File: src/rtl/uart_ext.sv
// UART with 1-char TX holding register, RX FIFO (first-word fall-through) and sticky error flags.
// Optional parity bit on TX and RX is compiled in with `define UART_EXT_PARITY_EN.
module uart_ext #(
    parameter int CLK_FREQ   = 100_000_000,
    parameter int BAUD_RATE  = 115200,
    parameter int DATA_BITS  = 8,
    parameter int STOP_BITS  = 1,
    parameter int RX_DEPTH   = 16,
    parameter int PARITY_ODD = 0,
    localparam int LW        = $clog2(RX_DEPTH) + 1
) (
    input  logic                 clk_i,
    input  logic                 rst_i,
    input  logic                 wr_i,
    input  logic [DATA_BITS-1:0] data_i,
    output logic                 tx_busy_o,
    input  logic                 rd_i,
    output logic [DATA_BITS-1:0] data_o,
    output logic                 rx_ready_o,
    output logic [LW-1:0]        rx_level_o,
    input  logic                 err_clr_i,
    output logic                 rx_frame_err_o,
    output logic                 rx_ovf_o,
    output logic                 rx_par_err_o,
    input  logic                 rxd_i,
    output logic                 txd_o
);
    localparam int BIT_CYC = CLK_FREQ / BAUD_RATE;
    localparam int DIVIDER = BIT_CYC - 1;
    localparam int CW      = (BIT_CYC > 2) ? $clog2(BIT_CYC) : 1;
    localparam int BW      = $clog2(DATA_BITS);
    localparam int PW      = $clog2(RX_DEPTH);
    localparam logic [CW-1:0] DIV_C     = CW'(DIVIDER);
    localparam logic [CW-1:0] HALF_C    = CW'(DIVIDER / 2);
    localparam logic [BW-1:0] LAST_BIT  = BW'(DATA_BITS - 1);
    localparam logic          LAST_STOP = (STOP_BITS == 2);
    localparam logic          ODD_C     = (PARITY_ODD != 0);
`ifdef UART_EXT_PARITY_EN
    localparam logic PAR_EN = 1'b1;
`else
    localparam logic PAR_EN = 1'b0;
`endif

    typedef enum logic [2:0] {IDLE, START, DATA, PARITY, STOP} state_t;

    state_t                 tx_state_q, tx_state_d;
    logic [CW-1:0]          tx_cnt_q, tx_cnt_d;
    logic [BW-1:0]          tx_bit_q, tx_bit_d;
    logic                   tx_stop_q, tx_stop_d;
    logic [DATA_BITS-1:0]   tx_shift_q, tx_shift_d;
    logic                   tx_par_q, tx_par_d;
    logic                   txd_q, txd_d;
    logic                   tx_busy_q, tx_busy_d;

    state_t                 rx_state_q, rx_state_d;
    logic [CW-1:0]          rx_cnt_q, rx_cnt_d;
    logic [BW-1:0]          rx_bit_q, rx_bit_d;
    logic                   rx_stop_q, rx_stop_d;
    logic [DATA_BITS-1:0]   rx_shift_q, rx_shift_d;
    logic                   rx_par_bad_q, rx_par_bad_d;
    logic                   rx_armed_q, rx_armed_d;
    logic                   rx_s1_q, rx_s2_q;
    logic                   push_req, frame_evt, par_evt;

    logic [DATA_BITS-1:0]   mem_q [RX_DEPTH];
    logic [PW-1:0]          wr_ptr_q, wr_ptr_d, rd_ptr_q, rd_ptr_d;
    logic [LW-1:0]          level_q, level_d;
    logic                   frame_err_q, frame_err_d, ovf_q, ovf_d, par_err_q, par_err_d;
    logic                   full, empty, push, pop, ovf_evt;

    always_comb begin
        tx_state_d = tx_state_q;
        tx_cnt_d   = tx_cnt_q;
        tx_bit_d   = tx_bit_q;
        tx_stop_d  = tx_stop_q;
        tx_shift_d = tx_shift_q;
        tx_par_d   = tx_par_q;
        txd_d      = txd_q;
        tx_busy_d  = tx_busy_q;
        if (tx_state_q == IDLE) begin
            if (wr_i) begin
                tx_shift_d = data_i;
                tx_par_d   = (^data_i) ^ ODD_C;
                tx_state_d = START;
                tx_cnt_d   = '0;
                txd_d      = 1'b0;
                tx_busy_d  = 1'b1;
            end
        end else if (tx_cnt_q != DIV_C) begin
            tx_cnt_d = tx_cnt_q + CW'(1);
        end else begin
            // Bit period elapsed: present the next bit on the line.
            tx_cnt_d = '0;
            case (tx_state_q)
                START: begin
                    tx_state_d = DATA;
                    tx_bit_d   = '0;
                    txd_d      = tx_shift_q[0];
                end
                DATA: begin
                    if (tx_bit_q == LAST_BIT) begin
                        if (PAR_EN) begin
                            tx_state_d = PARITY;
                            txd_d      = tx_par_q;
                        end else begin
                            tx_state_d = STOP;
                            tx_stop_d  = 1'b0;
                            txd_d      = 1'b1;
                        end
                    end else begin
                        tx_bit_d   = tx_bit_q + BW'(1);
                        tx_shift_d = tx_shift_q >> 1;
                        txd_d      = tx_shift_q[1];
                    end
                end
                PARITY: begin
                    tx_state_d = STOP;
                    tx_stop_d  = 1'b0;
                    txd_d      = 1'b1;
                end
                STOP: begin
                    if (tx_stop_q == LAST_STOP) begin
                        tx_state_d = IDLE;
                        tx_busy_d  = 1'b0;
                        txd_d      = 1'b1;
                    end else begin
                        tx_stop_d = 1'b1;
                    end
                end
                default: tx_state_d = IDLE;
            endcase
        end
    end

    always_comb begin
        rx_state_d   = rx_state_q;
        rx_cnt_d     = rx_cnt_q;
        rx_bit_d     = rx_bit_q;
        rx_stop_d    = rx_stop_q;
        rx_shift_d   = rx_shift_q;
        rx_par_bad_d = rx_par_bad_q;
        rx_armed_d   = rx_armed_q;
        push_req     = 1'b0;
        frame_evt    = 1'b0;
        par_evt      = 1'b0;
        case (rx_state_q)
            // After a framing error the line must be seen high before a new start is accepted.
            IDLE: begin
                rx_armed_d = rx_armed_q | rx_s2_q;
                if (rx_armed_q && !rx_s2_q) begin
                    rx_state_d = START;
                    rx_cnt_d   = '0;
                end
            end
            START: begin
                if (rx_cnt_q == HALF_C) begin
                    rx_cnt_d   = '0;
                    rx_bit_d   = '0;
                    rx_state_d = rx_s2_q ? IDLE : DATA;
                end else begin
                    rx_cnt_d = rx_cnt_q + CW'(1);
                end
            end
            default: begin
                if (rx_cnt_q != DIV_C) begin
                    rx_cnt_d = rx_cnt_q + CW'(1);
                end else begin
                    rx_cnt_d = '0;
                    case (rx_state_q)
                        DATA: begin
                            rx_shift_d = {rx_s2_q, rx_shift_q[DATA_BITS-1:1]};
                            if (rx_bit_q == LAST_BIT) begin
                                rx_stop_d    = 1'b0;
                                rx_par_bad_d = 1'b0;
                                rx_state_d   = PAR_EN ? PARITY : STOP;
                            end else begin
                                rx_bit_d = rx_bit_q + BW'(1);
                            end
                        end
                        PARITY: begin
                            rx_par_bad_d = rx_s2_q ^ (^rx_shift_q) ^ ODD_C;
                            rx_state_d   = STOP;
                        end
                        STOP: begin
                            if (!rx_s2_q) begin
                                frame_evt  = 1'b1;
                                rx_armed_d = 1'b0;
                                rx_state_d = IDLE;
                            end else if (rx_stop_q == LAST_STOP) begin
                                par_evt    = rx_par_bad_q;
                                push_req   = !rx_par_bad_q;
                                rx_state_d = IDLE;
                            end else begin
                                rx_stop_d = 1'b1;
                            end
                        end
                        default: rx_state_d = IDLE;
                    endcase
                end
            end
        endcase
    end

    // A pop in the same cycle frees the slot, so a push into a full FIFO still lands.
    always_comb begin
        empty       = (level_q == '0);
        full        = (level_q == LW'(RX_DEPTH));
        pop         = rd_i && !empty;
        push        = push_req && (!full || pop);
        ovf_evt     = push_req && full && !pop;
        wr_ptr_d    = wr_ptr_q + PW'(push);
        rd_ptr_d    = rd_ptr_q + PW'(pop);
        level_d     = level_q + LW'(push) - LW'(pop);
        frame_err_d = (frame_err_q & ~err_clr_i) | frame_evt;
        ovf_d       = (ovf_q & ~err_clr_i) | ovf_evt;
        par_err_d   = (par_err_q & ~err_clr_i) | par_evt;
    end

    always_ff @(posedge clk_i or posedge rst_i) begin
        if (rst_i) begin
            tx_state_q  <= IDLE;
            tx_cnt_q    <= '0;
            tx_bit_q    <= '0;
            tx_stop_q   <= 1'b0;
            txd_q       <= 1'b1;
            tx_busy_q   <= 1'b0;
            rx_state_q  <= IDLE;
            rx_cnt_q    <= '0;
            rx_bit_q    <= '0;
            rx_stop_q   <= 1'b0;
            rx_armed_q  <= 1'b1;
            rx_s1_q     <= 1'b1;
            rx_s2_q     <= 1'b1;
            wr_ptr_q    <= '0;
            rd_ptr_q    <= '0;
            level_q     <= '0;
            frame_err_q <= 1'b0;
            ovf_q       <= 1'b0;
            par_err_q   <= 1'b0;
        end else begin
            tx_state_q  <= tx_state_d;
            tx_cnt_q    <= tx_cnt_d;
            tx_bit_q    <= tx_bit_d;
            tx_stop_q   <= tx_stop_d;
            txd_q       <= txd_d;
            tx_busy_q   <= tx_busy_d;
            rx_state_q  <= rx_state_d;
            rx_cnt_q    <= rx_cnt_d;
            rx_bit_q    <= rx_bit_d;
            rx_stop_q   <= rx_stop_d;
            rx_armed_q  <= rx_armed_d;
            rx_s1_q     <= rxd_i;
            rx_s2_q     <= rx_s1_q;
            wr_ptr_q    <= wr_ptr_d;
            rd_ptr_q    <= rd_ptr_d;
            level_q     <= level_d;
            frame_err_q <= frame_err_d;
            ovf_q       <= ovf_d;
            par_err_q   <= par_err_d;
        end
    end

    always_ff @(posedge clk_i) begin
        tx_shift_q   <= tx_shift_d;
        tx_par_q     <= tx_par_d;
        rx_shift_q   <= rx_shift_d;
        rx_par_bad_q <= rx_par_bad_d;
        if (push) begin
            mem_q[wr_ptr_q] <= rx_shift_q;
        end
    end

    assign txd_o          = txd_q;
    assign tx_busy_o      = tx_busy_q;
    assign data_o         = empty ? '0 : mem_q[rd_ptr_q];
    assign rx_ready_o     = !empty;
    assign rx_level_o     = level_q;
    assign rx_frame_err_o = frame_err_q;
    assign rx_ovf_o       = ovf_q;
    assign rx_par_err_o   = PAR_EN ? par_err_q : 1'b0;
endmodule
File: config.mk
export PLATFORM = ihp-sg13g2
export DESIGN_NAME = uart_ext
export DESIGN_NICKNAME = d
export VERILOG_FILES = /design/src/rtl/uart_ext.sv
export SDC_FILE = /design/constraint.sdc
export NUM_CORES = 1
export LEC_CHECK = 0
export ABC_AREA = 1
export BUFFER_PORTS_ARGS = -buffer_cell sg13g2_buf_4
export CAP_MARGIN = 10
export CELL_PAD_IN_SITES_DETAIL_PLACEMENT = 1
export CELL_PAD_IN_SITES_GLOBAL_PLACEMENT = 1
export CORE_MARGIN = 25
export CORE_UTILIZATION = 50
export DETAILED_ROUTE_END_ITERATION = 8
export GPL_TIMING_DRIVEN = 0
export PLACE_DENSITY = 0.92
export SLEW_MARGIN = 0
export SYNTH_ARGS = -nofsm -noshare
export SYNTH_HDL_FRONTEND = slang
export SYNTH_SLANG_ARGS = --single-unit
File: constraint.sdc
create_clock -name clk_i -period 1.77 [get_ports clk_i]
set_clock_uncertainty 0.05 [all_clocks]
set_input_delay 0.0885 -clock clk_i [delete_from_list [all_inputs] [get_ports clk_i]]
set_output_delay 0.0885 -clock clk_i [all_outputs]
set_load 0.05 [all_outputs]
==> results of run 1 <==
==> cells in the mapped netlist <==
master    instances  area [µm²]
nor3_2            2        32.7
and3_1            3        38.1
inv_4             1        10.9
nor2b_1           2        18.1
tiehi             1        7.26
a21o_1           24         305
nor2_2            8        87.1
xor2_1            2        29.0
inv_2             2        14.5
nand2b_1          9        81.6
nor4_1            3        32.7
nand2_1         171        1240
o21ai_1         232        2100
buf_16            7         318
nor4_2            1        21.8
dfrbpq_1        197        9650
buf_8            10         236
a21oi_1          98         889
tielo             1        7.26
a22oi_1           3        32.5
nor3_1           17         154
nand3b_1          4        50.8
a21oi_2           5        72.6
nand3_1          62         562
a221oi_1          1        14.5
buf_2             5        45.4
xnor2_1          20         290
nor2_1           42         305
buf_1            37         269
nor2b_2           1        12.7
inv_1           121         659
nand2_2          19         207
nand4_1           7        76.2
buf_4            17         247
==> how the worst min path moves through the flow <==
stage / endpoint / slack (ns) / from
detailed placement: rx_s2_q$_DFF_PP1_ / 0.14 / rx_s1_q$_DFF_PP1_
CTS: rx_s1_q$_DFF_PP1_ / 0.12 / rxd_i
finish: rx_s1_q$_DFF_PP1_ / 0.15 / rxd_i
global route: rx_s1_q$_DFF_PP1_ / 0.15 / rxd_i
global placement: rx_s2_q$_DFF_PP1_ / 0.13 / rx_s1_q$_DFF_PP1_
floorplan: rx_s1_q$_DFF_PP1_ / 0.09 / rxd_i
==> tightest hold or removal path: cells and delay by family <==
kind,cells,cell delay [ns]
buf+inv,3,0.46
==> stage by stage <==
step                      hold WS (ns)  power (mW)  worst slack (ns)  std cells  cell area (µm²)
final                            0.153        15.5            -0.279       1567            24600
after global placement           0.135        9.29          -0.00757       1310            19600
after CTS                        0.124        14.6           -0.0728       1474            22700
after detailed placement         0.136        9.58            -0.421       1373            20100
after global routing             0.146        15.8            -0.362       1567            24600
after floorplan                 0.0893        8.27             0.240       1279            19200
==> sequential cells by signal (all words and copies together) (netlist names), 4 cells and up <==
register	flops
tx_cnt_q	10
rx_cnt_q	10
tx_shift_q	8
rx_level_o	5
rd_ptr_q	4
rx_shift_q	8
wr_ptr_q	4
mem_q	128
==> power by group through the flow <==
stage	clock network (mW)	logic [mW]	registers (mW)
after floorplan	0	1.83	6.44
after global placement	0	2.93	6.36
after detailed placement	0	3.21	6.36
after CTS	4.13	4.11	6.33
after global routing	4.43	4.94	6.38
final	4.30	4.78	6.37
==> cells by family after synthesis <==
family	Yosys count	synth area share [%]
flops	197	53.3
other cells	2	0.0801
compound gates	363	18.9
buf+inv	200	9.92
xor+xnor	22	1.76
simple gates	351	16.1
==> timing repair <==
item	CTS	global route
endpoints found under the setup margin	121	155
endpoints found under the hold margin	23	0
hold buffers	13	0
pin swaps	34	38
resized for setup	118	143
setup buffers	36	98
==> layout make-up <==
type,instances,area [µm²],share of cell area [%]
Multi-Input combinational cell,736,6820,27.7
Clock inverter,5,27.2,0.111
Sequential cell,197,9670,39.3
Buffer,70,1320,5.37
Timing Repair Buffer,240,3500,14.2
Inverter,124,709,2.88
Tie cell,146,1060,4.30
Clock buffer,49,1500,6.11
==> per-layer routing <==
metal	global-route usage (%)	share of wire, %	vias up
Metal2	34.6	48	5670
Metal5	0	0.77	-
Metal4	2.37	15	48
Metal3	17.4	36	1143
Metal1	-	-	4647
==> reports/qor.yml, run 1 <==
rsz0062_at_grt: "true"
r2r_end: "mem_q[7][1]$_DFFE_PP_"
fin_util_pct: 70.1
wirelength_metal2_um: 33200
p_leak_nw: 654
synth-seq-area-share_pct: 53.3
synthesis.instances: 1135
synth-seq-cells: 197
syn_area_mm2: 0.0181
timing.final.crit_share_pct: 116
crit_buf_inv: 6
pwr-share-clk_pct: 27.8
p_seq_share_pct: 41.2
fillers: 2181
grt_max_degree: 17
cp_max_fo: 8
first_pass_iters: 5
grt_usage_pct: 13.1
setup.worst_path.start_class: "register"
cp_slowest_stage_delay_ns: 0.23
boundaryPins: 33
hold_viol: 0
clk_pin_slew_ns: 0.03
numCtsBuffers: 49
crit_path_start: "rx_cnt_q[0]$_DFFE_PP0P_"
cap_violations: 0
r2r_start: "rx_cnt_q[0]$_DFFE_PP0P_"
critPathCaptureType: "register"
peakVddDrop_mv: 17.3
n_antenna_cell: 0
ant_nets: 0
taps: 0
p_comb_share_pct: 30.9
hold_depth: 3
dr_wl_metal4_um: 10800
die_x_um: 240
routed_wirelength_um: 69800
powerDensity_mw_per_mm2: 628
worst_r2r_path_depth: 13
grt_pass1_vias: 10100
clock.fmax_mhz: 488
clk_latency_ns: 0.39
timing.critical_path.required_ns: 1.92
start_util_pct: 51.6
syn_area_per_cell_um2: 16.0
vias: 11500
outcome: "finished with violations"
final.min_clock_period_ns: 2.05
critical_path.top_delay_family: "simple AND/OR/NAND/NOR gates"
syn_to_final_growth_pct: 35.9
clkSinkCount: 197
die_h_um: 240
drv_fanout: 1
drv_slew: 0
crit_slowest_cell: "dfrbpq_2"
ys_warn_count: 1
port_buffers: 31
wl_metal3_um: 25300
layout_setup_ws_ns: -0.279
worstMarginPinSlew_ns: 0.382
setup_viol: 125
intPower_mw: 10.7
max-slew-margin-rel_pct: 84.8
grt_pass1_wl_um: 84500
drc_errors: 0
cts-root-buf: "buf_8"
setup_tns_ns: -15.57
antenna_found_initial: 0
final_common_cell: "o21ai_1"
r2r_setup_slack_ns: -0.28
drive_gt1_share_pct: 18.5
ctsLongestPathBuffers: 3
dieArea_mm2: 0.0578
avgRoutedWirePerCell_um: 44.6
min_path_type: "input port to register"
cts_tree: "done"
critPathKind: "register to register"
gr-total-overflow: 0
worstPathCellList: "nand2_2, nor3_2, nand3b_1, buf_4, nor2b_2, inv_2, nor2_2, buf_1, nand3_1, buf_4, buf_16, buf_16, o21ai_1"
gp_congestion: 0.457
violations: "fanout limit, setup timing"
viasPerCell: 7.34
switching_share_pct: 30.6
p_switching_mw: 4.73
core_mm2: 0.0351
nets: 1578
first_iter_violations: 1441
path_depth: 13
rows: 49
htreeDepth: 5
endpoint: "mem_q[7][1]$_DFFE_PP_"
arrival_ns: 2.20
dp_hpwl_um: 33400
layout_common_cells: "o21ai_1 (232), dfrbpq_1 (186), nand2_1 (157)"
synthDistinctLibCells: 34
Note: power is estimated with default switching activity, not from simulation.
==> inputs of run 2 (changes only) <==
--- a/config.mk
+++ b/config.mk
@@ -14,7 +14,7 @@
 export CORE_UTILIZATION = 50
 export DETAILED_ROUTE_END_ITERATION = 8
 export GPL_TIMING_DRIVEN = 0
-export PLACE_DENSITY = 0.92
+export PLACE_DENSITY = 0.9
 export SLEW_MARGIN = 0
 export SYNTH_ARGS = -nofsm -noshare
 export SYNTH_HDL_FRONTEND = slang
==> run 2 against run 1 <==
  * The run still ends with fanout limit, setup timing unresolved
  * Worst setup slack better by 0.041 ns
  * Sequential share of layout area increased by 1.9 points
  * Routed wire length decreased by 14%
  * Cell area is 4.8% lower
  * Sequential power about the same
  * Critical path depth fell by 3
  * Critical path type is now register to primary output
  * Largest cell class unchanged
  * Largest power group unchanged
==> reports/qor.yml, run 2 (same netlist as run 1, synthesis figures left out) <==
min_path_type: "input port to asynchronous set/reset pin"  # was input port to register
clkSinkCount: 197  # unchanged
antenna_found_initial: 0  # unchanged
ant_nets: 0  # unchanged
critPathCaptureType: "primary output"  # was register
crit_buf_inv: 6  # unchanged
ctsLongestPathBuffers: 3  # unchanged
clk_latency_ns: 0.40  # was 0.39 ns
p_leak_nw: 709  # was 654 nW
grt_pass1_wl_um: 76200  # was 84,500 µm
worstMarginPinSlew_ns: 0.489  # was 0.382 ns
drc_errors: 0  # unchanged
critPathKind: "register to primary output"  # was register to register
dr_wl_metal4_um: 6370  # was 10,800 µm
port_buffers: 31  # unchanged
cts_tree: "done"  # unchanged
layout_common_cells: "o21ai_1 (232), dfrbpq_1 (191), nand2_1 (169)"  # was o21ai_1 (232), dfrbpq_1 (186), nand2_1 (157)
final_common_cell: "o21ai_1"  # unchanged
dieArea_mm2: 0.0578  # unchanged
regMostFlops: "mem_q"  # unchanged
die_x_um: 240  # unchanged
start_util_pct: 51.6  # unchanged
final_cells: 1522  # was 1,567
numCtsBuffers: 49  # unchanged
viasPerCell: 7.09  # was 7.34
outcome: "finished with violations"  # unchanged
cp_slowest_stage_delay_ns: 0.28  # was 0.23 ns
peakVddDrop_mv: 11.0  # was 17.3 mV
fillers: 2261  # was 2,181
clk_pin_slew_ns: 0.04  # was 0.03 ns
dp_cells: 1374  # was 1,373
cp_max_fo: 8  # unchanged
largest_register_ffs: 128  # unchanged
path_depth: 10  # was 13
grt_max_degree: 17  # unchanged
dp_hpwl_um: 33600  # was 33,400 µm
violations: "fanout limit, setup timing"  # unchanged
worstPathCellList: "buf_8, inv_8, buf_16, buf_2, buf_8, a21oi_1, o21ai_1, nand3_1, a21oi_2, buf_8"  # was nand2_2, nor3_2, nand3b_1, buf_4, nor2b_2, inv_2, nor2_2, buf_1, nand3_1, buf_4, buf_16, buf_16, o21ai_1
cap_violations: 0  # unchanged
hold_viol: 0  # unchanged
powerDensity_mw_per_mm2: 650  # was 628 mW/mm²
setup_viol: 115  # was 125
layout_setup_ws_ns: -0.238  # was -0.279 ns
setup.worst_path.start_class: "register"  # unchanged
drv_fanout: 1  # unchanged
timing.final.crit_share_pct: 113  # was 116%
drv_slew: 0  # unchanged
core_mm2: 0.0351  # unchanged
rsz0062_at_grt: "true"  # unchanged
routed_wirelength_um: 60200  # was 69,800 µm
arrival_ns: 1.87  # was 2.20 ns
wl_metal3_um: 23200  # was 25,300 µm
drive_gt1_share_pct: 16.1  # was 18.5%
setup_tns_ns: -8.73  # was -15.57 ns
grt_usage_pct: 11.6  # was 13.1%
grt_pass1_vias: 9615  # was 10,100
gp_congestion: 0.473  # was 0.457
reg_top3: "mem_q: 128 flops, rx_cnt_q: 10 flops, tx_cnt_q: 10 flops"  # unchanged
gr-total-overflow: 0  # unchanged
die_h_um: 240  # unchanged
first_pass_iters: 5  # unchanged
cp_common_cell: "buf_8"
taps: 0  # unchanged
critical_path.top_delay_family: "buffers and inverters"  # was simple AND/OR/NAND/NOR gates
syn_to_final_growth_pct: 29.3  # was 35.9%
worst_r2r_path_depth: 15  # was 13
vias: 10800  # was 11,500
fin_hold_ws_ns: 0.0418  # was 0.153 ns
n_antenna_cell: 0  # unchanged
rows: 49  # unchanged
avgRoutedWirePerCell_um: 39.5  # was 44.6 µm
cts-root-buf: "buf_8"  # unchanged
place_ws_ns: -0.420  # was -0.421 ns
timing.critical_path.required_ns: 1.63  # was 1.92 ns
first_iter_violations: 1149  # was 1,441
clock.fmax_mhz: 498  # was 488 MHz
boundaryPins: 33  # unchanged
wirelength_metal2_um: 30100  # was 33,200 µm
htreeDepth: 5  # unchanged
nets: 1533  # was 1,578
crit_slowest_cell: "nand3_1"  # was dfrbpq_2
final.min_clock_period_ns: 2.01  # was 2.05 ns
max-slew-margin-rel_pct: 80.5  # was 84.8%
fin_total_pwr_mw: 15.2  # was 15.5 mW
run 2: changes by cell type in the layout (fill, tap and decap cells not counted), sizes merged:
cell and change:
buf -44, dlygate4sd3 -1
run 2: metrics by stage:
step	area, µm²	utilization [%]
after floorplan	19200	-
after global placement	19600	55.9
after detailed placement	20100	57.2
after CTS	22400	63.8
after global routing	23400	66.7
final	23400	66.7
run 2: power by group:
part,internal [mW],switching [mW]
clock network,2.70,1.60
logic,1.75,2.83
registers,6.24,0.112
total,10.7,4.54
run 2: final timing paths:
check / from / endpoint / slack, ns
worst max-delay path: rd_ptr_q[2]$_DFF_PP0_ / data_o[3] / -0.24
worst min register to register: rx_s1_q$_DFF_PP1_ / rx_s2_q$_DFF_PP1_ / 0.15
worst max register to register: rx_cnt_q[3]$_DFFE_PP0P_ / mem_q[9][5]$_DFFE_PP_ / -0.19
min in group clk_i: rxd_i / rx_s1_q$_DFF_PP1_ / 0.14
max in group asynchronous: rst_i / tx_bit_q[2]$_DFFE_PP0P_ / 0.76
worst min-delay path: rst_i / rd_ptr_q[3]$_DFF_PP0_ / 0.04
run 2: layout make-up:
type	instances	area, µm²	area share, %
flip-flops and latches	197	9660	41.2
repair buffers	196	2650	11.3
multi-input cells	736	6740	28.7
plain buffers	69	1100	4.68
clock inverters	5	27.2	0.116
tie cells	146	1060	4.52
clock buffers	49	1500	6.42
inverters	124	702	3.00
run 2: repair_timing:
item,CTS,global route
pin swaps,23,35
hold buffers,12,0
setup buffers,19,70
endpoints found under the setup margin,101,125
hold endpoints to repair,20,0
gates resized for setup,95,88
run 2: metal layers:
metal | GRT usage [%] | part of all wire [%]
Metal2 | 30.0 | 50
Metal3 | 16.9 | 39
Metal4 | 1.00 | 11
Metal5 | 0 | 0.75
run 2: worst reg2reg max path: stages, from the launching register on:
cell and delay [ns]:
dfrbpq_2 0.20, nor2_2 0.12, inv_2 0.05, nor3_2 0.14, nand3b_1 0.19, nor2b_2 0.12
inv_2 0.06, nor2_2 0.11, buf_2 0.11, buf_1 0.09, nand3_1 0.14, buf_8 0.13
buf_1 0.08, buf_1 0.10, nand2_1 0.04, o21ai_1 0.07
==> inputs of run 3 (changes only) <==
--- a/config.mk
+++ b/config.mk
@@ -10,6 +10,7 @@
 export CAP_MARGIN = 10
 export CELL_PAD_IN_SITES_DETAIL_PLACEMENT = 1
 export CELL_PAD_IN_SITES_GLOBAL_PLACEMENT = 1
+export CORE_ASPECT_RATIO = 1.75
 export CORE_MARGIN = 25
 export CORE_UTILIZATION = 50
 export DETAILED_ROUTE_END_ITERATION = 8
==> run 3 against run 2 <==
  * The run still ends with fanout limit, setup timing unresolved
  * Count of clock-buffer cells in the layout unchanged
  * First-iteration DRC count decreased by 3.9%
  * Routed wire length decreased by 1.9%
  * Non-clock buffer count increased by 20
  * Sequential cell count unchanged
  * Cell area increased by 3.8%
  * Worst setup slack improved by 0.033 ns
  * Utilization increased by 1.4 points
  * Power increased by 0.48%
  * Die area increased by 1.3%
  * Final cell count increased by 1.3%
  * Maximum frequency increased by 1.7%
  * Largest cell class unchanged
==> reports/qor.yml, run 3 (same netlist as run 1, synthesis figures left out) <==
outcome: "finished with violations"  # unchanged
violations: "fanout limit, setup timing"  # unchanged
max-slew-margin-rel_pct: 85.8  # was 80.5%
wl_metal3_um: 19000  # was 23,200 µm
layout_common_cells: "o21ai_1 (232), dfrbpq_1 (187), nand2_1 (156)"  # was o21ai_1 (232), dfrbpq_1 (191), nand2_1 (169)
first_iter_violations: 1104  # was 1,149
ctsLongestPathBuffers: 3  # unchanged
cp_slowest_stage_delay_ns: 0.20  # was 0.28 ns
final.min_clock_period_ns: 1.98  # was 2.01 ns
n_antenna_cell: 0  # unchanged
boundaryPins: 33  # unchanged
dp_hpwl_um: 33800  # was 33,600 µm
cts_tree: "done"  # unchanged
first_pass_iters: 5  # unchanged
critical_path.top_delay_family: "simple AND/OR/NAND/NOR gates"  # was buffers and inverters
grt_usage_pct: 11.5  # was 11.6%
arrival_ns: 2.15  # was 1.87 ns
largest_register_ffs: 128  # unchanged
critPathKind: "register to register"  # was register to primary output
peakVddDrop_mv: 7.68  # was 11.0 mV
clk_latency_ns: 0.38  # was 0.40 ns
clkSinkCount: 197  # unchanged
ant_nets: 0  # unchanged
place_ws_ns: -0.272  # was -0.420 ns
syn_to_final_growth_pct: 34.2  # was 29.3%
worstPathCellList: "nor2_2, inv_1, nor3_2, nand3b_1, nor2b_2, buf_1, inv_2, nor2_2, buf_1, nand3_1, buf_8, buf_16, buf_16, o21ai_1"  # was buf_8, inv_8, buf_16, buf_2, buf_8, a21oi_1, o21ai_1, nand3_1, a21oi_2, buf_8
timing.critical_path.required_ns: 1.95  # was 1.63 ns
numCtsBuffers: 49  # unchanged
vias: 10600  # was 10,800
rows: 66  # was 49
layout_setup_ws_ns: -0.205  # was -0.238 ns
p_leak_nw: 719  # was 709 nW
drc_errors: 0  # unchanged
regMostFlops: "mem_q"  # unchanged
drv_fanout: 1  # unchanged
die_x_um: 194  # was 240 µm
grt_pass1_wl_um: 73600  # was 76,200 µm
dr_wl_metal4_um: 9650  # was 6370 µm
critPathCaptureType: "register"  # was primary output
setup_viol: 112  # was 115
min_path_type: "register to register"  # was input port to asynchronous set/reset pin
clk_pin_slew_ns: 0.04  # about the same
crit_slowest_cell: "dfrbpq_1"  # was nand3_1
rsz0062_at_grt: "true"  # unchanged
nets: 1553  # was 1,533
final_cells: 1542  # was 1,522
crit_buf_inv: 7  # was 6
wirelength_metal2_um: 30400  # was 30,100 µm
grt_max_degree: 17  # unchanged
routed_wirelength_um: 59100  # was 60,200 µm
powerDensity_mw_per_mm2: 629  # was 650 mW/mm²
cp_max_fo: 8  # unchanged
taps: 0  # unchanged
drive_gt1_share_pct: 18.1  # was 16.1%
grt_pass1_vias: 9328  # was 9,615
drv_slew: 0  # unchanged
antenna_found_initial: 0  # unchanged
timing.final.crit_share_pct: 112  # was 113%
clock.fmax_mhz: 506  # was 498 MHz
port_buffers: 31  # unchanged
setup.worst_path.start_class: "register"  # unchanged
core_mm2: 0.0357  # was 0.0351 mm²
start_util_pct: 50.8  # was 51.6%
worstMarginPinSlew_ns: 0.356  # was 0.489 ns
gp_congestion: 0.485  # was 0.473
avgRoutedWirePerCell_um: 38.3  # was 39.5 µm
viasPerCell: 6.86  # was 7.09
final_common_cell: "o21ai_1"  # unchanged
die_h_um: 302  # was 240 µm
gr-total-overflow: 0  # unchanged
reg_top3: "mem_q: 128 flops, rx_cnt_q: 10 flops, tx_cnt_q: 10 flops"  # unchanged
cts-root-buf: "buf_8"  # unchanged
hold_viol: 0  # unchanged
htreeDepth: 5  # unchanged
cap_violations: 0  # unchanged
dp_cells: 1375  # was 1,374
fin_total_pwr_mw: 15.3  # was 15.2 mW
dieArea_mm2: 0.0585  # was 0.0578 mm²
run 3: cell types whose count changed in the layout (fill, tap and decap cells not counted), sizes merged:
cell  previous run  this run
buf            302       322
run 3: final cells by class:
class / count / area, µm²
repair buffers: 219 / 3200
multi-input cells: 736 / 6810
inverters: 124 / 704
clock buffers: 49 / 1500
tie cells: 146 / 1060
flip-flops and latches: 197 / 9670
clock inverters: 5 / 27.2
fillers: 2236 / 11400
plain buffers: 66 / 1340
run 3: power by group:
group | internal, mW | switching [mW] | total [mW]
combinational | 1.86 | 2.79 | 4.66
clock | 2.70 | 1.57 | 4.27
sequential | 6.25 | 0.128 | 6.38
total | 10.8 | 4.49 | 15.3
run 3: what timing repair did:
action	CTS	global route
gates resized for setup	106	160
gates cloned	0	0
setup endpoints to repair	103	128
hold buffers	12	0
hold endpoints to repair	21	0
pin swaps	23	43
setup buffers	28	90
run 3: worst paths after layout:
path                            cells after the start  slack [ns]                       to                     from
max in group asynchronous                           6        0.89  tx_cnt_q[2]$_DFFE_PP0P_                    rst_i
worst min register to register                      0        0.15        rx_s2_q$_DFF_PP1_        rx_s1_q$_DFF_PP1_
min in group asynchronous                           4        0.17  rx_cnt_q[9]$_DFFE_PP0P_                    rst_i
worst max register to register                     14       -0.21    mem_q[1][6]$_DFFE_PP_  rx_cnt_q[3]$_DFFE_PP0P_
worst min-delay path                                0        0.15        rx_s2_q$_DFF_PP1_        rx_s1_q$_DFF_PP1_
worst max-delay path                               14       -0.21    mem_q[1][6]$_DFFE_PP_  rx_cnt_q[3]$_DFFE_PP0P_
run 3: through the flow:
| stage | TNS (ns) | hold WS [ns] | util [%] | instance area [µm²] |
|---|---|---|---|---|
| after floorplan | 0 | 0.0893 | - | 19200 |
| after global placement | 0 | 0.137 | 55.0 | 19600 |
| after detailed placement | -8.92 | 0.136 | 56.3 | 20100 |
| after CTS | -0.00976 | 0.139 | 63.2 | 22600 |
| after global routing | -26.06 | 0.142 | 68.1 | 24300 |
| final | -10.31 | 0.148 | 68.1 | 24300 |
run 3: metal layers:
metal | part of all wire [%] | track usage (%)
Metal2 | 51 | 32.4
Metal3 | 32 | 13.1
Metal4 | 16 | 3.05
Metal5 | 0.12 | 0
run 3: worst reg2reg max path, stage delays in order (launching register included):
cell	delay, ns
dfrbpq_1	0.20
nor2_2	0.09
inv_1	0.06
nor3_2	0.12
nand3b_1	0.17
nor2b_2	0.12
buf_1	0.11
inv_2	0.04
nor2_2	0.14
buf_1	0.12
nand3_1	0.17
buf_8	0.15
buf_16	0.08
buf_16	0.07
o21ai_1	0.13
